The PDK used here is IHP SG13G2 with a modified .lib file: the timing, capacitance and power values were changed, while the .lef, .gds and wire RC files are unchanged. All results below are for the modified .lib, and differ from what the original PDK gives.

**config.mk**
```make
export PLATFORM = ihp-sg13g2
export DESIGN_NAME = control_semaforos
export DESIGN_NICKNAME = d
export VERILOG_FILES = /design/src/rtl/control_semaforos_pkg.sv /design/src/rtl/control_semaforos_temporizador.sv /design/src/rtl/control_semaforos.sv
export SDC_FILE = /design/constraint.sdc
export NUM_CORES = 1
export LEC_CHECK = 0
export BUFFER_PORTS_ARGS = -buffer_cell sg13g2_buf_2
export CAP_MARGIN = 20
export CELL_PAD_IN_SITES_DETAIL_PLACEMENT = 0
export CELL_PAD_IN_SITES_GLOBAL_PLACEMENT = 2
export CORE_MARGIN = 22
export CORE_UTILIZATION = 30
export DETAILED_ROUTE_END_ITERATION = 7
export HOLD_SLACK_MARGIN = 0.12
export LIB_FILES = /design/modified/sg13g2_stdcell_typ_1p20V_25C.lib
export MAX_ROUTING_LAYER = Metal4
export PLACE_DENSITY_LB_ADDON = 0.1
export SLEW_MARGIN = 20
export SYNTH_ARGS = -nofsm -noshare
export SYNTH_HDL_FRONTEND = slang
export SYNTH_HIERARCHICAL = 1
export SYNTH_SLANG_ARGS = --single-unit
```
**constraint.sdc**
```tcl
create_clock -name clk -period 2.5 [get_ports clk]
set_input_delay 0.625 -clock clk [delete_from_list [all_inputs] [get_ports clk]]
set_output_delay 0.625 -clock clk [all_outputs]
set_load 0.02 [all_outputs]
```
**src/rtl/control_semaforos_pkg.sv**
```systemverilog
// Shared definitions for the two-street traffic light controller:
// state encoding, light colour codes and the state-to-lights mapping.
package control_semaforos_pkg;

  typedef enum logic [2:0] {
    A_VERDE    = 3'd0,
    A_AMARILLO = 3'd1,
    ROJO_AB    = 3'd2,
    B_VERDE    = 3'd3,
    B_AMARILLO = 3'd4,
    ROJO_BA    = 3'd5
  } estado_t;

  localparam logic [1:0] ROJO     = 2'b00;
  localparam logic [1:0] AMARILLO = 2'b01;
  localparam logic [1:0] VERDE    = 2'b10;

  localparam int unsigned CUENTA_W = 8;

  typedef struct packed {
    logic [1:0] a;
    logic [1:0] b;
  } luces_t;

  function automatic luces_t luces_de(estado_t s);
    luces_t l;
    l.a = ROJO;
    l.b = ROJO;
    unique case (s)
      A_VERDE:    l.a = VERDE;
      A_AMARILLO: l.a = AMARILLO;
      B_VERDE:    l.b = VERDE;
      B_AMARILLO: l.b = AMARILLO;
      default:    ;
    endcase
    return l;
  endfunction

endpackage

```
**src/rtl/control_semaforos_temporizador.sv**
```systemverilog
// Phase timer: counts enabled cycles inside the current phase and flags
// the last cycle of the phase (cuenta >= limite-1).
module temporizador
  import control_semaforos_pkg::*;
(
  input  logic                clk,
  input  logic                reset,
  input  logic                enb,
  input  logic                clr,
  input  logic [CUENTA_W-1:0] limite,
  output logic                fin
);

  localparam logic [CUENTA_W-1:0] UNO = CUENTA_W'(1);

  logic [CUENTA_W-1:0] cuenta_q, cuenta_d;

  // Saturates so an indefinitely held A_VERDE never wraps below its limit.
  always_comb begin
    cuenta_d = cuenta_q;
    if (clr)
      cuenta_d = '0;
    else if (enb && (cuenta_q != '1))
      cuenta_d = cuenta_q + UNO;
  end

  always_ff @(posedge clk or negedge reset) begin
    if (!reset) cuenta_q <= '0;
    else        cuenta_q <= cuenta_d;
  end

  assign fin = (cuenta_q >= (limite - UNO));

endmodule

```
**src/rtl/control_semaforos.sv**
```systemverilog
// Two-street traffic light controller with B-street sensor and pedestrian
// requests; A street rests on green until demand appears.
module control_semaforos
  import control_semaforos_pkg::*;
#(
  parameter int unsigned T_VERDE_MIN = 8,
  parameter int unsigned T_AMARILLO  = 3,
  parameter int unsigned T_TODO_ROJO = 2,
  parameter int unsigned T_VERDE_B   = 6
)(
  input  logic       clk,
  input  logic       reset,
  input  logic       enb,
  input  logic       sensor_b,
  input  logic       boton_a,
  input  logic       boton_b,
  output logic [1:0] semaforo_a,
  output logic [1:0] semaforo_b,
  output logic       a_peatonal,
  output logic       b_peatonal,
  output logic [2:0] estado
);

  if (T_VERDE_MIN == 0 || T_AMARILLO == 0 || T_TODO_ROJO == 0 || T_VERDE_B == 0 ||
      T_VERDE_MIN > 255 || T_AMARILLO > 255 || T_TODO_ROJO > 255 || T_VERDE_B > 255)
  begin : g_param_ilegal
    $error("control_semaforos: phase durations must be in 1..255");
  end

  localparam logic [CUENTA_W-1:0] LIM_VERDE_MIN = CUENTA_W'(T_VERDE_MIN);
  localparam logic [CUENTA_W-1:0] LIM_AMARILLO  = CUENTA_W'(T_AMARILLO);
  localparam logic [CUENTA_W-1:0] LIM_TODO_ROJO = CUENTA_W'(T_TODO_ROJO);
  localparam logic [CUENTA_W-1:0] LIM_VERDE_B   = CUENTA_W'(T_VERDE_B);

  estado_t             estado_q, estado_d;
  logic [1:0]          sem_a_q, sem_a_d, sem_b_q, sem_b_d;
  logic                a_peat_q, a_peat_d, b_peat_q, b_peat_d;
  logic                pend_a_q, pend_a_d, pend_b_q, pend_b_d;
  logic                cruce_a_q, cruce_a_d, cruce_b_q, cruce_b_d;
  logic                demanda, fin, clr;
  logic [CUENTA_W-1:0] limite;
  luces_t              luces;

  assign demanda = sensor_b | pend_a_q | pend_b_q;
  assign clr     = (estado_d != estado_q);

  always_comb begin
    unique case (estado_q)
      A_VERDE:               limite = LIM_VERDE_MIN;
      A_AMARILLO, B_AMARILLO: limite = LIM_AMARILLO;
      B_VERDE:               limite = LIM_VERDE_B;
      default:               limite = LIM_TODO_ROJO;
    endcase
  end

  temporizador u_temporizador (
    .clk    (clk),
    .reset  (reset),
    .enb    (enb),
    .clr    (clr),
    .limite (limite),
    .fin    (fin)
  );

  always_ff @(posedge clk or negedge reset) begin
    if (!reset) begin
      estado_q  <= A_VERDE;
      sem_a_q   <= VERDE;
      sem_b_q   <= ROJO;
      a_peat_q  <= 1'b0;
      b_peat_q  <= 1'b0;
      pend_a_q  <= 1'b0;
      pend_b_q  <= 1'b0;
      cruce_a_q <= 1'b0;
      cruce_b_q <= 1'b0;
    end else begin
      estado_q  <= estado_d;
      sem_a_q   <= sem_a_d;
      sem_b_q   <= sem_b_d;
      a_peat_q  <= a_peat_d;
      b_peat_q  <= b_peat_d;
      pend_a_q  <= pend_a_d;
      pend_b_q  <= pend_b_d;
      cruce_a_q <= cruce_a_d;
      cruce_b_q <= cruce_b_d;
    end
  end

  always_comb begin
    estado_d = estado_q;
    if (enb && fin) begin
      unique case (estado_q)
        A_VERDE:    if (demanda) estado_d = A_AMARILLO;
        A_AMARILLO: estado_d = ROJO_AB;
        ROJO_AB:    estado_d = B_VERDE;
        B_VERDE:    estado_d = B_AMARILLO;
        B_AMARILLO: estado_d = ROJO_BA;
        default:    estado_d = A_VERDE;
      endcase
    end
  end

  // Outputs are computed from the next state so they change on the same
  // edge as estado; a press on the hand-over edge still reaches cruce_*.
  always_comb begin
    pend_a_d  = pend_a_q;
    pend_b_d  = pend_b_q;
    cruce_a_d = cruce_a_q;
    cruce_b_d = cruce_b_q;
    if (enb) begin
      pend_a_d = pend_a_q | boton_a;
      pend_b_d = pend_b_q | boton_b;
      if (estado_q == ROJO_AB && estado_d == B_VERDE) begin
        cruce_a_d = pend_a_d;
        pend_a_d  = 1'b0;
      end
      if (estado_q == ROJO_BA && estado_d == A_VERDE) begin
        cruce_b_d = pend_b_d;
        pend_b_d  = 1'b0;
      end
    end

    luces    = luces_de(estado_d);
    sem_a_d  = luces.a;
    sem_b_d  = luces.b;
    a_peat_d = (estado_d == B_VERDE) && cruce_a_d;

    // b walk covers the first T_VERDE_MIN cycles of A_VERDE: drop it once the
    // timer reports the last of those cycles.
    if (estado_d != A_VERDE)      b_peat_d = 1'b0;
    else if (estado_q != A_VERDE) b_peat_d = cruce_b_d;
    else                          b_peat_d = b_peat_q && !(enb && fin);
  end

  assign semaforo_a = sem_a_q;
  assign semaforo_b = sem_b_q;
  assign a_peatonal = a_peat_q;
  assign b_peatonal = b_peat_q;
  assign estado     = estado_q;

endmodule

```
**ihp-sg13g2_excerpts/config.mk**
```make
# Some lines of ihp-sg13g2/config.mk
# A value set with ?= is a default, which the design's own settings replace.
export DONT_USE_CELLS += \
sg13g2_lgcp_1 \
sg13g2_sighold \
sg13g2_slgcp_1 \
sg13g2_dfrbp_2
export IO_PLACER_V ?= Metal2
export IO_PLACER_H ?= Metal3
export MIN_ROUTING_LAYER    ?= Metal2
export MAX_ROUTING_LAYER    ?= Metal5
```
**ihp-sg13g2_excerpts/tech.lef**
```lef
# Some lines of ihp-sg13g2/lef/sg13g2_tech.lef
LAYER Metal1
  TYPE ROUTING ;
  DIRECTION HORIZONTAL ;
  PITCH 0.42 ;
  WIDTH 0.16 ;
END Metal1
LAYER Metal2
  TYPE ROUTING ;
  DIRECTION VERTICAL ;
  PITCH 0.48 ;
  WIDTH 0.20 ;
END Metal2
LAYER Metal3
  TYPE ROUTING ;
  DIRECTION HORIZONTAL ;
  PITCH 0.42 ;
  WIDTH 0.20 ;
END Metal3
LAYER Metal4
  TYPE ROUTING ;
  DIRECTION VERTICAL ;
  PITCH 0.48 ;
  WIDTH 0.20 ;
END Metal4
LAYER Metal5
  TYPE ROUTING ;
  DIRECTION HORIZONTAL ;
  PITCH 0.42 ;
  WIDTH 0.20 ;
END Metal5
# Some lines of ihp-sg13g2/lef/sg13g2_stdcell.lef
SITE CoreSite
  CLASS CORE ;
  SIZE 0.48 BY 3.78 ;
END CoreSite
```
**ihp-sg13g2_excerpts/setRC.tcl**
```tcl
# Some lines of ihp-sg13g2/setRC.tcl
# kohm/um and pF/um, for estimates until the routed wires are extracted.
set_layer_rc -layer Metal2 -resistance 2.53519E-03 -capacitance 1.69121E-04
set_layer_rc -layer Metal3 -resistance 1.54329E-03 -capacitance 1.82832E-04
set_layer_rc -layer Metal4 -resistance 6.31424E-04 -capacitance 1.66454E-04
set_layer_rc -layer Metal5 -resistance 6.84051E-04 -capacitance 8.57431E-05
set_wire_rc -signal -resistance 2.07259E-03 -capacitance 1.73072E-04
set_wire_rc -clock -resistance 2.48603E-03 -capacitance 1.44812E-04
```
**ihp-sg13g2_excerpts/modified/cells.lib**
```liberty
/* modified .lib: these are not the original PDK's values */
/* Excerpt of the modified library that the flow read. It holds, for a selection of cell families,
   the type with the most total area after synthesis of the first run. Some cells of the worst setup
   path after layout of the first run are included. Delay tables are given for some arcs of that
   path, cut to the rows and columns near its slews and loads. Of an arc's conditions, only those
   that set its delay on the path are kept. The other tables are samples, cut to their first index
   points. Other cells, attributes and tables are omitted. */
/* /design/modified/sg13g2_stdcell_typ_1p20V_25C.lib (modified) */
library (sg13g2_stdcell_typ_1p20V_25C) {
  delay_model : table_lookup;
  capacitive_load_unit (1,pf);
  leakage_power_unit : "1pW";
  time_unit : "1ns";
  voltage_unit : "1V";
  nom_voltage : 1.2;
  power_lut_template (POWER_7x7ds1) {
    variable_1 : input_transition_time;
    variable_2 : total_output_net_capacitance;
  }
  lu_table_template (TIMING_DELAY_7x7ds1) {
    variable_1 : input_net_transition;
    variable_2 : total_output_net_capacitance;
  }
  power_lut_template (passive_POWER_7x1ds1) {
    variable_1 : input_transition_time;
  }
  cell (sg13g2_a21o_1) {
    area : 12.7008;
    pin (X) {
      direction : "output";
      function : "((A1*A2)+B1)";
      max_capacitance : 0.3;
      timing () {
        related_pin : "A1";
        timing_sense : positive_unate;
        timing_type : combinational;
        when : "!B1";
        cell_fall (TIMING_DELAY_7x7ds1) {
          index_1 ("0.0186, 0.0966, 0.174");
          index_2 ("0.001, 0.0234");
          values ( \
            "0.0809875, 0.13699", \
            "0.107284, 0.163882", \
            "0.124963, 0.183111" \
          );
        }
      }
    }
    pin (A1) {
      direction : "input";
      capacitance : 0.00260888;
    }
    pin (A2) {
      direction : "input";
      capacitance : 0.00269505;
    }
    pin (B1) {
      direction : "input";
      capacitance : 0.00252636;
    }
  }
  cell (sg13g2_a21oi_1) {
    area : 9.072;
    cell_leakage_power : 73.2653;
    pin (Y) {
      direction : "output";
      function : "!((A1*A2)+B1)";
      max_capacitance : 0.3;
      internal_power () {
        related_pin : "B1";
        rise_power (POWER_7x7ds1) {
          index_1 ("0.0186, 0.0966");
          index_2 ("0.001, 0.0234, 0.039");
          values ( \
            "0.00235911, 0.00282981, 0.00278639", \
            "0.00229658, 0.00256801, 0.00261854" \
          );
        }
      }
    }
    pin (A1) {
      direction : "input";
      capacitance : 0.00289336;
    }
    pin (A2) {
      direction : "input";
      capacitance : 0.00292751;
    }
    pin (B1) {
      direction : "input";
      capacitance : 0.00276316;
    }
  }
  cell (sg13g2_and3_1) {
    area : 12.7008;
    cell_leakage_power : 70.3978;
    pin (X) {
      direction : "output";
      function : "(A*B*C)";
      max_capacitance : 0.3;
      timing () {
        related_pin : "A";
        timing_sense : positive_unate;
        timing_type : combinational;
        cell_rise (TIMING_DELAY_7x7ds1) {
          index_1 ("0.0186, 0.0966");
          index_2 ("0.001, 0.0234");
          values ( \
            "0.140245, 0.258192", \
            "0.189852, 0.308596" \
          );
        }
      }
    }
    pin (A) {
      direction : "input";
      capacitance : 0.00192715;
    }
    pin (B) {
      direction : "input";
      capacitance : 0.00191095;
    }
    pin (C) {
      direction : "input";
      capacitance : 0.00191708;
    }
  }
  cell (sg13g2_buf_8) {
    area : 23.5872;
    cell_leakage_power : 644.202;
    pin (X) {
      direction : "output";
      function : "A";
      max_capacitance : 2.4;
      timing () {
        related_pin : "A";
        timing_sense : positive_unate;
        timing_type : combinational;
        cell_rise (TIMING_DELAY_7x7ds1) {
          index_1 ("0.0186, 0.0966");
          index_2 ("0.001, 0.1872");
          values ( \
            "0.0681619, 0.157027", \
            "0.114288, 0.204588" \
          );
        }
      }
    }
    pin (A) {
      direction : "input";
      capacitance : 0.0087371;
    }
  }
  cell (sg13g2_dfrbpq_1) {
    area : 48.9888;
    cell_leakage_power : 270.573;
    pin (Q) {
      direction : "output";
      function : "IQ";
      max_capacitance : 0.3;
      timing () {
        related_pin : "CLK";
        timing_sense : non_unate;
        timing_type : rising_edge;
        cell_fall (TIMING_DELAY_7x7ds1) {
          index_1 ("0.0186, 0.0966, 0.174");
          index_2 ("0.001, 0.0234");
          values ( \
            "0.152742, 0.207027", \
            "0.189975, 0.244384", \
            "0.215005, 0.269386" \
          );
        }
      }
    }
    pin (CLK) {
      direction : "input";
      capacitance : 0.00224344;
      internal_power () {
        rise_power (passive_POWER_7x1ds1) {
          index_1 ("0.0186, 0.0966, 0.174");
          values ( \
            "0.0101631, 0.00980766, 0.00983195" \
          );
        }
      }
    }
    pin (D) {
      direction : "input";
      capacitance : 0.00114989;
    }
    pin (RESET_B) {
      direction : "input";
      capacitance : 0.00412019;
    }
    ff (IQ,IQN) {
      clear : "RESET_B'";
      clocked_on : "CLK";
      next_state : "D";
    }
  }
  cell (sg13g2_inv_1) {
    area : 5.4432;
    cell_leakage_power : 51.6626;
    pin (Y) {
      direction : "output";
      function : "!(A)";
      max_capacitance : 0.3;
      timing () {
        related_pin : "A";
        timing_sense : negative_unate;
        timing_type : combinational;
        cell_fall (TIMING_DELAY_7x7ds1) {
          index_1 ("0.0966, 0.174, 0.3294");
          index_2 ("0.001, 0.0234");
          values ( \
            "0.0460337, 0.136706", \
            "0.0584719, 0.176198", \
            "0.074203, 0.235294" \
          );
        }
      }
    }
    pin (A) {
      direction : "input";
      capacitance : 0.00220794;
    }
  }
  cell (sg13g2_mux2_1) {
    area : 18.144;
    cell_leakage_power : 115.779;
    pin (X) {
      direction : "output";
      function : "(!S*A0)+(S*A1)";
      max_capacitance : 0.3;
      timing () {
        related_pin : "A0";
        timing_sense : positive_unate;
        timing_type : combinational;
        cell_rise (TIMING_DELAY_7x7ds1) {
          index_1 ("0.0186, 0.0966");
          index_2 ("0.001, 0.0234, 0.039");
          values ( \
            "0.0824283, 0.156109, 0.202423", \
            "0.119481, 0.193509, 0.239924" \
          );
        }
      }
    }
    pin (A0) {
      direction : "input";
      capacitance : 0.00211322;
    }
    pin (A1) {
      direction : "input";
      capacitance : 0.0021923;
    }
    pin (S) {
      direction : "input";
      capacitance : 0.00383824;
    }
  }
  cell (sg13g2_nand2_1) {
    area : 7.2576;
    pin (Y) {
      direction : "output";
      function : "!(A*B)";
      max_capacitance : 0.3;
      timing () {
        related_pin : "B";
        timing_sense : negative_unate;
        timing_type : combinational;
        cell_rise (TIMING_DELAY_7x7ds1) {
          index_1 ("0.0186, 0.0966, 0.174");
          index_2 ("0.0234, 0.039");
          values ( \
            "0.0821157, 0.121518", \
            "0.12146, 0.161992", \
            "0.152971, 0.197882" \
          );
        }
      }
    }
    pin (A) {
      direction : "input";
      capacitance : 0.00282821;
    }
    pin (B) {
      direction : "input";
      capacitance : 0.00291856;
    }
  }
  cell (sg13g2_nand4_1) {
    area : 10.8864;
    cell_leakage_power : 58.606;
    pin (Y) {
      direction : "output";
      function : "!(A*B*C*D)";
      max_capacitance : 0.3;
    }
    pin (A) {
      direction : "input";
      capacitance : 0.00281361;
    }
    pin (B) {
      direction : "input";
      capacitance : 0.00295013;
    }
    pin (C) {
      direction : "input";
      capacitance : 0.00296849;
    }
    pin (D) {
      direction : "input";
      capacitance : 0.00293935;
    }
  }
  cell (sg13g2_nor2_1) {
    area : 7.2576;
    cell_leakage_power : 44.7787;
    pin (Y) {
      direction : "output";
      function : "!(A+B)";
      max_capacitance : 0.3;
      internal_power () {
        related_pin : "B";
        rise_power (POWER_7x7ds1) {
          index_1 ("0.0186, 0.0966");
          index_2 ("0.001, 0.0234");
          values ( \
            "0.00298437, 0.00354257", \
            "0.00287292, 0.00320416" \
          );
        }
      }
    }
    pin (A) {
      direction : "input";
      capacitance : 0.0031319;
    }
    pin (B) {
      direction : "input";
      capacitance : 0.00300663;
    }
  }
  cell (sg13g2_nor3_1) {
    area : 9.072;
    pin (Y) {
      direction : "output";
      function : "!(A+B+C)";
      max_capacitance : 0.3;
      timing () {
        related_pin : "A";
        timing_sense : negative_unate;
        timing_type : combinational;
        cell_rise (TIMING_DELAY_7x7ds1) {
          index_1 ("0.0186, 0.0966, 0.174");
          index_2 ("0.001, 0.0234, 0.039");
          values ( \
            "0.0806049, 0.289382, 0.432749", \
            "0.107457, 0.318133, 0.46195", \
            "0.123765, 0.340917, 0.484958" \
          );
        }
      }
    }
    pin (A) {
      direction : "input";
      capacitance : 0.00310131;
    }
    pin (B) {
      direction : "input";
      capacitance : 0.00311293;
    }
    pin (C) {
      direction : "input";
      capacitance : 0.00298572;
    }
  }
  cell (sg13g2_o21ai_1) {
    area : 9.072;
    cell_leakage_power : 124.107;
    pin (Y) {
      direction : "output";
      function : "!((A1+A2)*B1)";
      max_capacitance : 0.3;
      timing () {
        related_pin : "A1";
        timing_sense : negative_unate;
        timing_type : combinational;
        cell_rise (TIMING_DELAY_7x7ds1) {
          index_1 ("0.0186, 0.0966");
          index_2 ("0.001, 0.0234, 0.039");
          values ( \
            "0.0614942, 0.205737, 0.304505", \
            "0.0877204, 0.235549, 0.334578" \
          );
        }
      }
    }
    pin (A1) {
      direction : "input";
      capacitance : 0.00259609;
    }
    pin (A2) {
      direction : "input";
      capacitance : 0.00257226;
    }
    pin (B1) {
      direction : "input";
      capacitance : 0.00247142;
    }
  }
  cell (sg13g2_or2_1) {
    area : 9.072;
    cell_leakage_power : 82.7244;
    pin (X) {
      direction : "output";
      function : "(A+B)";
      max_capacitance : 0.3;
    }
    pin (A) {
      direction : "input";
      capacitance : 0.00199969;
    }
    pin (B) {
      direction : "input";
      capacitance : 0.00186067;
    }
  }
  cell (sg13g2_or4_1) {
    area : 14.5152;
    pin (X) {
      direction : "output";
      function : "(A+B+C+D)";
      max_capacitance : 0.3;
      timing () {
        related_pin : "B";
        timing_sense : positive_unate;
        timing_type : combinational;
        cell_fall (TIMING_DELAY_7x7ds1) {
          index_1 ("0.0966, 0.174, 0.3294");
          index_2 ("0.001, 0.0234, 0.039");
          values ( \
            "0.288913, 0.409968, 0.467539", \
            "0.316443, 0.438346, 0.496244", \
            "0.359158, 0.485154, 0.543953" \
          );
        }
      }
    }
    pin (A) {
      direction : "input";
      capacitance : 0.00209616;
    }
    pin (B) {
      direction : "input";
      capacitance : 0.00202269;
    }
    pin (C) {
      direction : "input";
      capacitance : 0.00199616;
    }
    pin (D) {
      direction : "input";
      capacitance : 0.00192965;
    }
  }
  cell (sg13g2_tielo) {
    area : 7.2576;
    cell_leakage_power : 37.0227;
    pin (L_LO) {
      direction : "output";
      function : "0";
    }
  }
  cell (sg13g2_xor2_1) {
    area : 14.5152;
    cell_leakage_power : 170.032;
    pin (X) {
      direction : "output";
      function : "(A^B)";
      max_capacitance : 0.3;
      timing () {
        related_pin : "B";
        timing_sense : positive_unate;
        timing_type : combinational;
        when : "!A";
        cell_fall (TIMING_DELAY_7x7ds1) {
          index_1 ("0.0966, 0.174, 0.3294");
          index_2 ("0.001, 0.0234");
          values ( \
            "0.121152, 0.188497", \
            "0.144108, 0.213147", \
            "0.176652, 0.249061" \
          );
        }
      }
    }
    pin (A) {
      direction : "input";
      capacitance : 0.00402169;
    }
    pin (B) {
      direction : "input";
      capacitance : 0.00359493;
    }
  }
}
```
# results with the modified .lib
# == Word-level counts from Yosys, hierarchy flattened ==
# Index checks and enable logic that the tools add are counted.
# word_totals
input_bits,6
reg_bits,21
output_inout_bits,9
wordCells,56
# classes
n_lt_le_gt_ge,1
n_addsub,2
n_bitwise,4
eq_ne,10
reduce_logical,13
n_mux,16
# op_table
cell,n
$mux 8,2
$pmux 3 s5,1
$pmux 4 s3,1
$eq 3x2->1 const B,3
$eq 3x3->1 const B,3
$add 8x1->8 const B,1
$ge 8x8->1,1
$mux 1,8
$ne 8x8->1 const B,1
$pmux 2 s2,2
$eq 3x1->1 const B,2
$logic_and 1x1->1,6
$logic_not 3->1,2
$mux 3,2
$reduce_bool 3->1,2
$sub 4x1->5 const B,1
$or 1x1->1,4
$ne 3x3->1,1
$reduce_bool 2->1,1
$reduce_or 2->1,1
$logic_not 1->1,1

# == Logic depth before layout (Yosys ltp) ==
# Gate-level depths: netlist of the first run.
# depth
ltp_word,13
depth_mapped,14
ltp_nobuf,11

# == Modules after synthesis ==
# Netlist of the first run, hierarchy kept.
# by_module_without_submodules
module,seq_area_each_um2,area_each_um2,n_inst,cells_per_inst
temporizador,391.9,1261.0,1,90
control_semaforos,636.9,1213.8,1,70

# == Worst setup path before layout of the first run ==
# No wires, ideal clock.
# synth_timing
path_type,register to register
startpoint,"reg estado_q[1], in the netlist estado[1]"
endpoint,reg u_temporizador.cuenta_q[0]
period_less_slack_ns,2.206
slack_ns,0.294
path_buffers,3
stages_incl_launch_ff,15
t_arrival_ns,2.077
required_time_ns,2.370
setup_time_ns,0.130
cell_sequence,dfrbpq_1 -> buf_8 -> nor3_2 -> inv_1 -> buf_8 -> or4_1 -> buf_4 -> or3_1 -> xor2_1 -> nor2_2 -> nor3_1 -> a21o_1 -> nand2_1 -> a21oi_1 -> nor3_1
# synth_between
elab_chain_len,9
elab_cells_between_ends,16
classes_between,add/sub: 1; order compare: 1; eq/ne: 5; mux: 5; reduce/logical: 4
# synth_rtl
item,line,source
"start, declared",control_semaforos.sv:35,"estado_t estado_q, estado_d;"
"start signal, assigned",control_semaforos.sv:77,estado_q <= estado_d;
$eq 3x3->1 or $eq 3x1->1 (tied branches),control_semaforos.sv:48,unique case (estado_q)
$reduce_or 2->1,control_semaforos.sv:48,
$pmux 4 s3 (*),control_semaforos.sv:48,
via limite[3],control_semaforos.sv:41,logic [CUENTA_W-1:0] limite;
$sub 4x1->5 (*),control_semaforos_temporizador.sv:32,assign fin = (cuenta_q >= (limite - UNO));
$ge 8x8->1 (*),control_semaforos_temporizador.sv:32,
via fin,control_semaforos.sv:40,"logic demanda, fin, clr;"
$logic_and 1x1->1 (*),control_semaforos.sv:91,if (enb && fin) begin
$mux 3 (*),control_semaforos.sv:91,
$ne 3x3->1 (*),control_semaforos.sv:45,assign clr = (estado_d != estado_q);
via clr,control_semaforos.sv:40,
$mux 8 or $reduce_bool 2->1 (tied branches),n/a,
"end signal, assigned",control_semaforos_temporizador.sv:29,else cuenta_q <= cuenta_d;
"end, declared",control_semaforos_temporizador.sv:16,"logic [CUENTA_W-1:0] cuenta_q, cuenta_d;"
# Mark *: on every way through the listed nets, which the timed path passes. The rest lies on a longest branch.
# A chain may end at the register's enable or synchronous reset.

# == Worst setup path after layout of the first run ==
# layout_timing
startpoint,"reg estado_q[0], in the netlist estado[0]"
endpoint,reg u_temporizador.cuenta_q[1]
# The elaborated chain is that of the path after synthesis.

# == Cells and area after synthesis of the first run, for the excerpt's cell types ==
# synth_cell_usage
cell,n,area_um2
dfrbpq_1,21,1028.8
nor2_1,19,137.9
a21oi_1,12,108.9
o21ai_1,12,108.9
buf_8,4,94.3
nand4_1,8,87.1
mux2_1,4,72.6
nor3_1,8,72.6
xor2_1,5,72.6
a21o_1,4,50.8
or2_1,5,45.4
nand2_1,6,43.5
or4_1,2,29.0
inv_1,5,27.2
and3_1,2,25.4
tielo,1,7.3
other types (14),42,462.6
total,160,2474.8

# == Cell delays on the worst setup path of the routed design of the first run ==
# With extracted wires. A load is pins plus wire; the timer also models wire resistance, so a delay can differ from the table's value at that load.
# layout_path_start
path_type,register to register
launch_clk_at_ns,0.2282
# layout_path_arcs
cell,arc,edge_in_out,input_wire_delay_ns,input_transition_ns,fanout,load_cap_pF,cell_delay_ns
dfrbpq_1,CLK->Q,rise->fall,0.0000,0.0477,4,0.0178,0.2074
nor3_2,B->Y,fall->rise,0.0001,0.0619,6,0.0208,0.1760
inv_1,A->Y,rise->fall,0.0002,0.1709,5,0.0196,0.1545
or4_1,B->X,fall->fall,0.0001,0.1211,6,0.0263,0.4294
or3_1,B->X,fall->fall,0.0004,0.1561,4,0.0186,0.3226
xor2_1,B->X,fall->fall,0.0003,0.1165,1,0.0065,0.1438
nor2_2,B->Y,fall->rise,0.0000,0.0782,1,0.0038,0.0595
nor3_1,C->Y,rise->fall,0.0000,0.0468,1,0.0084,0.0540
a21o_1,A1->X,fall->fall,0.0001,0.0489,6,0.0232,0.1469
nand2_1,B->Y,fall->rise,0.0003,0.0746,8,0.0345,0.1386
a21oi_2,B1->Y,rise->fall,0.0002,0.1383,8,0.0396,0.1084
nor3_1,A->Y,fall->rise,0.0004,0.1304,1,0.0034,0.1372
# layout_path_end
t_arrival_ns,2.3086
required_time_ns,2.5945
slack_ns,0.2859

# results with the modified .lib
==> flow_metrics.env, run 1 <==
export IMPL_postPlaceCellArea_um2=2660
export IMPL_antenna_found_initial=0
export IMPL_tns_ns=0
export IMPL_drc=0
export IMPL_clk_pin_slew_ns=0.05
export IMPL_relSlewSlack_pct=90.3
export IMPL_syn_area_um2=2470
export IMPL_hold_viol=0
export IMPL_worstMarginPinSlew_ns=0.242
export IMPL_post_dp_hpwl_mm=3.84
export IMPL_layout_setup_ws_ns=0.286
export IMPL_num_antenna_cells=0
export IMPL_outcome="finished, final reports clean"
export IMPL_finalCritPeriodShare_pct=88.6
export IMPL_die_height_um=135
export IMPL_cts_root_buf="buf_4"
export IMPL_drt_metal2_wl_mm=2.62
export IMPL_grt_pass1_wl_mm=7.72
export IMPL_cp_max_fo=8
export IMPL_synthTopCellsByArea="dfrbpq_1, nor2_1, a21oi_1, o21ai_1, buf_8"
export IMPL_postRouteAntennaNets=0
export IMPL_fin_util_pct=35.0
export IMPL_criticalPathCategory="reg2reg"
export IMPL_start_util_pct=31.4
export IMPL_taps=0
export IMPL_rrSetupSlack_ns=0.29
export IMPL_report_final_setup_viol=0
export IMPL_worstReg2RegStart="estado[0]"
export IMPL_metal3WireLength_mm=2.17
export IMPL_fin_worst_skew_ns=0.00787
export IMPL_whs_path_depth=2
export IMPL_min_to="b_peatonal"
export IMPL_n_fill_cell=532
export IMPL_drt_first_pass_iters=4
export IMPL_numCtsBuffers=5
export IMPL_yosysWarningCount=4
export IMPL_cts_setup_buffers=0
export IMPL_regArea_um2=1030
export IMPL_drt_iter0_drc=44
export IMPL_ctsLongestPathBuffers=2
export IMPL_htree_num_levels=2
export IMPL_dr_total_vias=1195
export IMPL_io_pin_count=15
export IMPL_viasPerCell=5.98
export IMPL_routed_wl_mm=4.83
export IMPL_yosysSeqAreaShare_pct=41.6
export IMPL_place_ws_ns=0.238
export IMPL_rows=23
export IMPL_numPortBuffers=14
export IMPL_dp_cells=192
export IMPL_reg2reg_to="u_temporizador/cuenta_q[1]"
export IMPL_final_cells=200
export IMPL_rsz0062_at_grt="no"
export IMPL_tritoncts="done"
export IMPL_grtUsageTotal_pct=5.36
export IMPL_dieArea_um2=18200
export IMPL_slew_violations=0
export IMPL_r2r_cells=11
export IMPL_multi_input_area_um2=1300
export IMPL_clk_insertion_delay_late_ns=0.23
export IMPL_post_drt_wl_per_cell_um=24.2
export IMPL_irDropWorstVdd_mv=4.60
export IMPL_clock_fmax_mhz=452
export IMPL_gp_congestion=0.589
export IMPL_die_x_um=135
export IMPL_overflow=0
export IMPL_hp_class="reg2reg"
export IMPL_synth_largest_area_cell="dfrbpq_1"
export IMPL_stdcell_area_um2=2760
export IMPL_area_growth_pct=11.5
export IMPL_whs_ns=0.290
export IMPL_pwr_density_cell_nw_per_um2=535
export IMPL_synth_cell_types=30
export IMPL_layout_drive_gt1_share_pct=12.0
export IMPL_crit_path_end_kind="flip-flop"
export IMPL_hold_start="b_peatonal"
export IMPL_core_area_um2=7890
export IMPL_power_total_mw=1.48
export IMPL_syn_area_per_cell_um2=15.5
export IMPL_synth_cells=160
export IMPL_grt_pass1_vias=1254
export IMPL_synth_top_area_share_pct=41.6
export IMPL_final_nets=205
export IMPL_wl_metal4_um=42
export IMPL_grt_max_degree=9
export IMPL_synth_ff_type="dfrbpq_1"
export IMPL_ys_ff_latch=21
export IMPL_startpoint_type="flip-flop"
export IMPL_arrival_ns=2.31
export IMPL_cts_sinks=21
export IMPL_p_leak_nw=210
export IMPL_drv_fanout=0
export IMPL_cp_required_ns=2.59
export IMPL_max_cap_violations=0
export IMPL_min_period_ns=2.21
## state kept, by name (all words and copies together) (netlist names)
signal                   count
u_temporizador/cuenta_q      8
estado                       3
semaforo_a                   2
semaforo_b                   2
a_peatonal                   1
b_peatonal                   1
cruce_a_q                    1
cruce_b_q                    1
pend_a_q                     1
pend_b_q                     1
## synthesized netlist by cell type, types with 3 or more instances
cell type,number
dfrbpq_1,21
nor2_1,19
a21oi_1,12
o21ai_1,12
nand2b_1,9
nand3_1,9
nand4_1,8
nor3_1,8
nand2_1,6
inv_1,5
or2_1,5
xor2_1,5
a21o_1,4
buf_8,4
mux2_1,4
xnor2_1,4
nand3b_1,3
## layout make-up
type | count | area share (%)
sequential | 21 | 37.3
timing repair buffer | 27 | 8.02
multi-input combinational | 127 | 47.1
tie | 12 | 3.16
clock buffer | 8 | 3.42
inverter | 5 | 0.986
## worst max-delay path by stage
stage	slack, ns	endpoint	start
after floorplan	0.29	u_temporizador/cuenta_q[0]	estado[1]
after global placement	0.33	u_temporizador/cuenta_q[6]	estado[0]
after detailed placement	0.24	u_temporizador/cuenta_q[1]	estado[1]
after CTS	0.21	u_temporizador/cuenta_q[1]	estado[0]
after global routing	0.09	cruce_b_q	estado[0]
final	0.29	u_temporizador/cuenta_q[1]	estado[0]
## where the power goes
| group | internal [mW] | switching, mW |
|---|---|---|
| Combinational | 0.302 | 0.319 |
| Sequential | 0.564 | 0.0774 |
| Clock | 0.144 | 0.0702 |
| Total | 1.01 | 0.466 |
## placed cells by master (no fill, tap or decap)
cell type,netlist,layout
nand3b_1,3,3
nor3_1,8,8
nand2b_1,9,9
o21ai_1,12,12
buf_4,1,5
nand2_1,6,6
nor2_1,19,19
buf_1,1,16
or4_1,2,2
xor2_1,5,5
buf_2,0,14
a21oi_1,12,11
nor2b_1,2,2
a21oi_2,0,1
and3_1,2,2
and4_1,1,1
dfrbpq_1,21,21
nand4_1,8,8
or3_1,2,2
inv_1,5,5
tielo,1,12
a22oi_1,2,2
and2_1,2,2
nor3_2,2,2
a21o_1,4,4
nand3_1,9,9
nor2_2,2,2
mux2_1,4,4
a221oi_1,2,2
or2_1,5,5
xnor2_1,4,4
## routing by layer
metal / GRT usage [%] / vias to the layer above / share of wire, %
Metal1: - / 649 / -
Metal2: 9.47 / 533 / 54
Metal3: 6.30 / 13 / 45
Metal4: 0 / 0 / 0.87
Metal5: - / - / 0
## timing repair
action / in CTS / in global routing
hold buffers: 0 / 0
resized for setup: 0 / 1
setup endpoints to repair: 0 / 1
## cell families (layout without fill, tap and decap cells)
group           after synthesis  in the layout  synth area share [%]
mux                           4              4                  2.93
compound gates               32             32                  12.9
simple gates                 82             82                  31.2
flops                        21             21                  41.6
xor+xnor                      9              9                  5.28
other cells                   1             12                 0.293
buf+inv                      11             40                  5.79
## worst max-delay path: stages, from the launching register on
cell and delay, ns:
dfrbpq_1 0.21, nor3_2 0.18, inv_1 0.15, or4_1 0.43, or3_1 0.32, xor2_1 0.14, nor2_2 0.06, nor3_1 0.05
a21o_1 0.15, nand2_1 0.14, a21oi_2 0.11, nor3_1 0.14
(Power assumes the default switching activity.)
==> run 2: changes to the inputs <==
- ABC_AREA: not set -> 1
- CTS_CLUSTER_DIAMETER: not set -> 100
# results with the modified .lib
==> run 2 against run 1 <==
Compared with the run above: global-route usage decreased by 0.78 points; via count down 12%; non-clock buffer count down 11; maximum frequency is 2.0% higher; routed wire length down 21%; largest power group unchanged; combinational power shrank 13%; core utilization increased by 0.50 points; first-iteration DRC count decreased by 34%; largest cell class unchanged; clock skew shrank 0.0039 ns; register-to-register slack gained 0.04 ns.
==> flow_metrics.env, run 2 <==
export IMPL_outcome="finished, final reports clean"
export IMPL_synth_cells=167
export IMPL_postRouteAntennaNets=0
export IMPL_layout_setup_ws_ns=0.330
export IMPL_place_ws_ns=0.300
export IMPL_die_height_um=132
export IMPL_ys_ff_latch=21
export IMPL_largest_reg_flops=8
export IMPL_switchingPower_uw=444
export IMPL_startpoint_type="flip-flop"
export IMPL_dr_total_vias=1047
export IMPL_fin_worst_skew_ns=0.00398
export IMPL_path_buf_inv=4
export IMPL_cp_cell_sequence="inv_16 > nand2_2 > nor2_1 > inv_4 > nor2_2 > nand3_1 > nor2_2 > nand3_1 > xor2_1 > a21oi_2 > a21oi_1 > nand2_2 > inv_4 > o21ai_1 > o21ai_1 > inv_1 > nand2_1 > a21oi_1"
export IMPL_slowest_delay_ns=0.27
export IMPL_drt_first_pass_iters=4
export IMPL_gp_congestion=0.593
export IMPL_taps=0
export IMPL_p_seq_share_pct=46.3
export IMPL_routed_wl_mm=3.81
export IMPL_hold_viol=0
export IMPL_clk_insertion_delay_late_ns=0.23
export IMPL_tns_ns=0
export IMPL_wl_metal4_um=27
export IMPL_overflow=0
export IMPL_crit_path_end_kind="flip-flop"
export IMPL_synthTopCellsByArea="dfrbpq_1, nand2_1, a21oi_1, inv_1, nor2_1"
export IMPL_final_cells=197
export IMPL_dieArea_um2=17300
export IMPL_synth_comb_area_leader="simple AND/OR/NAND/NOR gates"
export IMPL_synthXorXnorAreaFrac_pct=1.26
export IMPL_top_register="u_temporizador/cuenta_q"
export IMPL_crit_slowest_cell="dfrbpq_1"
export IMPL_hp_class="reg2reg"
export IMPL_metal3WireLength_mm=1.59
export IMPL_worstMarginPinSlew_ns=0.242
export IMPL_min_period_ns=2.17
export IMPL_synth_compound_area_share_pct=12.6
export IMPL_tritoncts="done"
export IMPL_area_growth_pct=12.2
export IMPL_critPathTopFamily="simple AND/OR/NAND/NOR gates"
export IMPL_clock_fmax_mhz=461
export IMPL_cts_root_buf="buf_4"
export IMPL_cts_hold_buf=0
export IMPL_drv_fanout=0
export IMPL_rows=22
export IMPL_rsz0062_at_grt="no"
export IMPL_report_final_setup_viol=0
export IMPL_final_nets=202
export IMPL_antenna_found_initial=0
export IMPL_final_common_cell="nand2_1"
export IMPL_synth_cell_types=22
export IMPL_relSlewSlack_pct=90.3
export IMPL_grtUsageTotal_pct=4.58
export IMPL_post_dp_hpwl_mm=3.14
export IMPL_irDropWorstVdd_mv=4.72
export IMPL_muxShareOfSynthArea_pct=0
export IMPL_yosysSeqAreaShare_pct=44.8
export IMPL_criticalPathCategory="reg2reg"
export IMPL_core_area_um2=7260
export IMPL_syn_area_per_cell_um2=13.8
export IMPL_post_drt_wl_per_cell_um=19.4
export IMPL_viasPerCell=5.31
export IMPL_cp_required_ns=2.62
export IMPL_cts_sinks=21
export IMPL_n_fill_cell=500
export IMPL_numPortBuffers=14
export IMPL_layout_drive_gt1_share_pct=23.4
export IMPL_slew_violations=0
export IMPL_comb_power_share_pct=38.6
export IMPL_switching_share_pct=31.7
export IMPL_synthSimpleGateAreaFrac_pct=31.5
export IMPL_numCtsBuffers=5
export IMPL_htree_num_levels=2
export IMPL_grt_max_degree=9
export IMPL_io_pin_count=15
export IMPL_num_antenna_cells=0
export IMPL_dp_cells=189
export IMPL_yosysWarningCount=4
export IMPL_grt_pass1_vias=1108
export IMPL_synth_ff_type="dfrbpq_1"
export IMPL_grt_pass1_wl_mm=6.41
export IMPL_synth_largest_area_cell="dfrbpq_1"
export IMPL_die_x_um=132
export IMPL_rrSetupSlack_ns=0.33
export IMPL_syn_area_um2=2300
export IMPL_max_cap_violations=0
export IMPL_ctsLongestPathBuffers=2
export IMPL_intPower_uw=957
export IMPL_drt_iter0_drc=29
export IMPL_arrival_ns=2.29
export IMPL_start_util_pct=31.6
export IMPL_clk_pin_slew_ns=0.05
export IMPL_cts_setup_buffers=0
export IMPL_synth_top_area_share_pct=44.8
export IMPL_fin_util_pct=35.5
export IMPL_pwr_share_clk_pct=15.1
export IMPL_p_leak_nw=192
export IMPL_synth_top_cells_by_count="nand2_1, inv_1, dfrbpq_1"
export IMPL_cts_resized=0
export IMPL_pwr_density_cell_nw_per_um2=544
export IMPL_cp_max_fo=7
export IMPL_final_cell_mix="nand2_1, inv_1, dfrbpq_1"
export IMPL_finalCritPeriodShare_pct=86.8
export IMPL_drc=0
export IMPL_drt_metal2_wl_mm=2.20
export IMPL_yosysMostFrequentCell="nand2_1"
## run 2: layout make-up
class	instances	area [µm²]	share of cell area, %
clock buffers	8	94.3	3.66
multi-input cells	115	1040	40.5
tie cells	7	50.8	1.97
flip-flops and latches	21	1030	39.9
inverters	30	220	8.52
repair buffers	16	142	5.49
## run 2: per-layer routing
layer | vias to the layer above | share of wire, % | global-route usage [%]
Metal1 | 600 | - | -
Metal2 | 443 | 58 | 8.62
Metal3 | 4 | 42 | 4.99
Metal4 | 0 | 0.71 | 0
Metal5 | - | 0 | -
## run 2: cell families (layout without fill, tap and decap cells)
family	after synthesis	in the layout
compound gates	29	29
xor+xnor	2	2
buf+inv	30	54
flops	21	21
other cells	1	7
simple gates	84	84
## run 2: power by group through the flow
stage	Clock, mW	Sequential [mW]	Combinational (mW)
global placement	0	0.655	0.545
detailed placement	0	0.657	0.550
global route	0.234	0.658	0.613
floorplan	0	0.669	0.378
finish	0.212	0.648	0.541
CTS	0.219	0.650	0.552
## run 2: per-stage QoR
| step | hold slack [ns] | instance area, µm² | power (mW) |
|---|---|---|---|
| global placement | 0.292 | 2480 | 1.20 |
| CTS | 0.307 | 2580 | 1.42 |
| global route | 0.325 | 2580 | 1.51 |
| detailed placement | 0.291 | 2480 | 1.21 |
| floorplan | 0.271 | 2340 | 1.05 |
| finish | 0.304 | 2580 | 1.40 |
## run 2: worst paths after layout
check / startpoint / end / cells after the start
worst max register to register: estado[1] / u_temporizador/cuenta_q[3] / 18
worst max-delay path: estado[1] / u_temporizador/cuenta_q[3] / 18
worst min-delay path: cruce_a_q / cruce_a_q / 2
min in group asynchronous: reset / cruce_a_q / 1
worst min register to register: cruce_a_q / cruce_a_q / 2
max in group asynchronous: reset / semaforo_a[0] / 2
## run 2: worst min-delay path, cell delays in order, from the launching register on
cell	delay, ns
dfrbpq_1	0.17
inv_1	0.03
o21ai_1	0.06
==> run 3: changes to the inputs <==
- CTS_BUF_LIST: not set -> sg13g2_buf_8 sg13g2_buf_16
# results with the modified .lib
==> run 3 against run 2 <==
Compared with the run above: worst setup slack worse by 0.0025 ns; power rose by 8.6%; final cell count unchanged; via count shrank 0.29%; cell area up 1.5%; highest routed layer unchanged.
==> flow_metrics.env, run 3 (synthesized netlist as in run 2, its figures left out) <==
export IMPL_start_util_pct=31.6
export IMPL_cp_required_ns=2.56
export IMPL_fin_worst_skew_ns=0.00174
export IMPL_io_pin_count=15
export IMPL_postRouteAntennaNets=0
export IMPL_cp_cell_sequence="inv_16 > nand2_2 > nor2_1 > inv_4 > nor2_2 > nand3_1 > nor2_2 > nand3_1 > xor2_1 > a21oi_2 > a21oi_1 > nand2_2 > inv_4 > o21ai_1 > o21ai_1 > inv_1 > nand2_1 > a21oi_1"
export IMPL_die_height_um=132
export IMPL_grt_pass1_vias=1100
export IMPL_whs_path_depth=2
export IMPL_drc=0
export IMPL_power_total_mw=1.52
export IMPL_overflow=0
export IMPL_numPortBuffers=14
export IMPL_r2r_cells=18
export IMPL_worstMarginPinSlew_ns=0.242
export IMPL_post_drt_wl_per_cell_um=19.3
export IMPL_clk_insertion_delay_late_ns=0.17
export IMPL_cts_setup_buffers=0
export IMPL_crit_slowest_cell="dfrbpq_1"
export IMPL_num_antenna_cells=0
export IMPL_ctsLongestPathBuffers=2
export IMPL_slew_violations=0
export IMPL_startpoint_type="flip-flop"
export IMPL_routed_wl_mm=3.81
export IMPL_htree_num_levels=2
export IMPL_path_depth=18
export IMPL_drt_iter0_drc=30
export IMPL_rows=22
export IMPL_core_area_um2=7260
export IMPL_criticalPathCategory="reg2reg"
export IMPL_antenna_found_initial=0
export IMPL_max_cap_violations=0
export IMPL_report_final_setup_viol=0
export IMPL_drt_first_pass_iters=4
export IMPL_gp_congestion=0.593
export IMPL_crit_path_end_kind="flip-flop"
export IMPL_dieArea_um2=17300
export IMPL_clock_fmax_mhz=460
export IMPL_largest_reg_flops=8
export IMPL_layout_drive_gt1_share_pct=23.4
export IMPL_cts_hold_buf=0
export IMPL_rsz0062_at_grt="no"
export IMPL_final_common_cell="nand2_1"
export IMPL_final_cell_mix="nand2_1, inv_1, dfrbpq_1"
export IMPL_relSlewSlack_pct=90.3
export IMPL_taps=0
export IMPL_n_fill_cell=493
export IMPL_post_dp_hpwl_mm=3.14
export IMPL_min_period_ns=2.17
export IMPL_grt_max_degree=9
export IMPL_finalCritPeriodShare_pct=86.9
export IMPL_cts_resized=0
export IMPL_layout_setup_ws_ns=0.328
export IMPL_dr_total_vias=1044
export IMPL_viasPerCell=5.30
export IMPL_path_buf_inv=4
export IMPL_place_ws_ns=0.300
export IMPL_tns_ns=0
export IMPL_p_leak_nw=192
export IMPL_hp_class="reg2reg"
export IMPL_die_x_um=132
export IMPL_top_register="u_temporizador/cuenta_q"
export IMPL_cp_max_fo=7
export IMPL_grtUsageTotal_pct=4.55
export IMPL_whs_ns=0.300
export IMPL_irDropWorstVdd_mv=6.21
export IMPL_final_nets=202
export IMPL_hold_viol=0
export IMPL_cts_sinks=21
export IMPL_slowest_delay_ns=0.26
export IMPL_pwr_density_cell_nw_per_um2=581
export IMPL_arrival_ns=2.23
export IMPL_outcome="finished, final reports clean"
export IMPL_clk_pin_slew_ns=0.03
export IMPL_numCtsBuffers=5
export IMPL_tritoncts="done"
export IMPL_area_growth_pct=13.9
export IMPL_grt_pass1_wl_mm=6.39
export IMPL_drv_fanout=0
export IMPL_critPathTopFamily="simple AND/OR/NAND/NOR gates"
export IMPL_cts_root_buf="buf_8"
==> run 3: cell type report <==
class	instances	area (µm²)	share of cell area, %
multi-input cells	115	1040	39.8
flip-flops and latches	21	1030	39.3
inverters	30	220	8.39
repair buffers	16	142	5.41
clock buffers	5	118	4.50
tie cells	7	50.8	1.94
clock inverters	3	16.3	0.624
==> run 3: path summary, 6_finish.rpt <==
| path | from | endpoint | slack (ns) |
|---|---|---|---|
| worst min register to register | cruce_a_q | cruce_a_q | 0.30 |
| worst max-delay path | estado[1] | u_temporizador/cuenta_q[3] | 0.33 |
| worst max register to register | estado[1] | u_temporizador/cuenta_q[3] | 0.33 |
| worst min-delay path | cruce_a_q | cruce_a_q | 0.30 |
| max in group asynchronous | reset | semaforo_a[1] | 1.48 |
| min in group asynchronous | reset | cruce_a_q | 0.70 |
==> run 3: report_power, final <==
part	internal, mW	total [mW]	switching, mW
logic	0.230	0.542	0.312
clock network	0.250	0.330	0.0807
registers	0.585	0.650	0.0649
==> run 3: tightest hold or removal path, cell delays in order, from the launching register on <==
cell and delay, ns:
dfrbpq_1 0.16, inv_1 0.03, o21ai_1 0.06
==> run 3: stage by stage <==
step                      instance area (µm²)  util, %  cells
after floorplan                          2340        -    173
after global placement                   2480     34.2    189
after detailed placement                 2480     34.2    189
after CTS                                2620     36.0    197
after global routing                     2620     36.0    197
final                                    2620     36.0    197
==> run 3: layer usage <==
layer | track usage [%] | wire length (µm) | up-vias
Metal1 | - | - | 600
Metal2 | 8.64 | 2210 | 442
Metal5 | - | 0 | -
Metal4 | 0 | 24 | 0
Metal3 | 4.91 | 1570 | 2
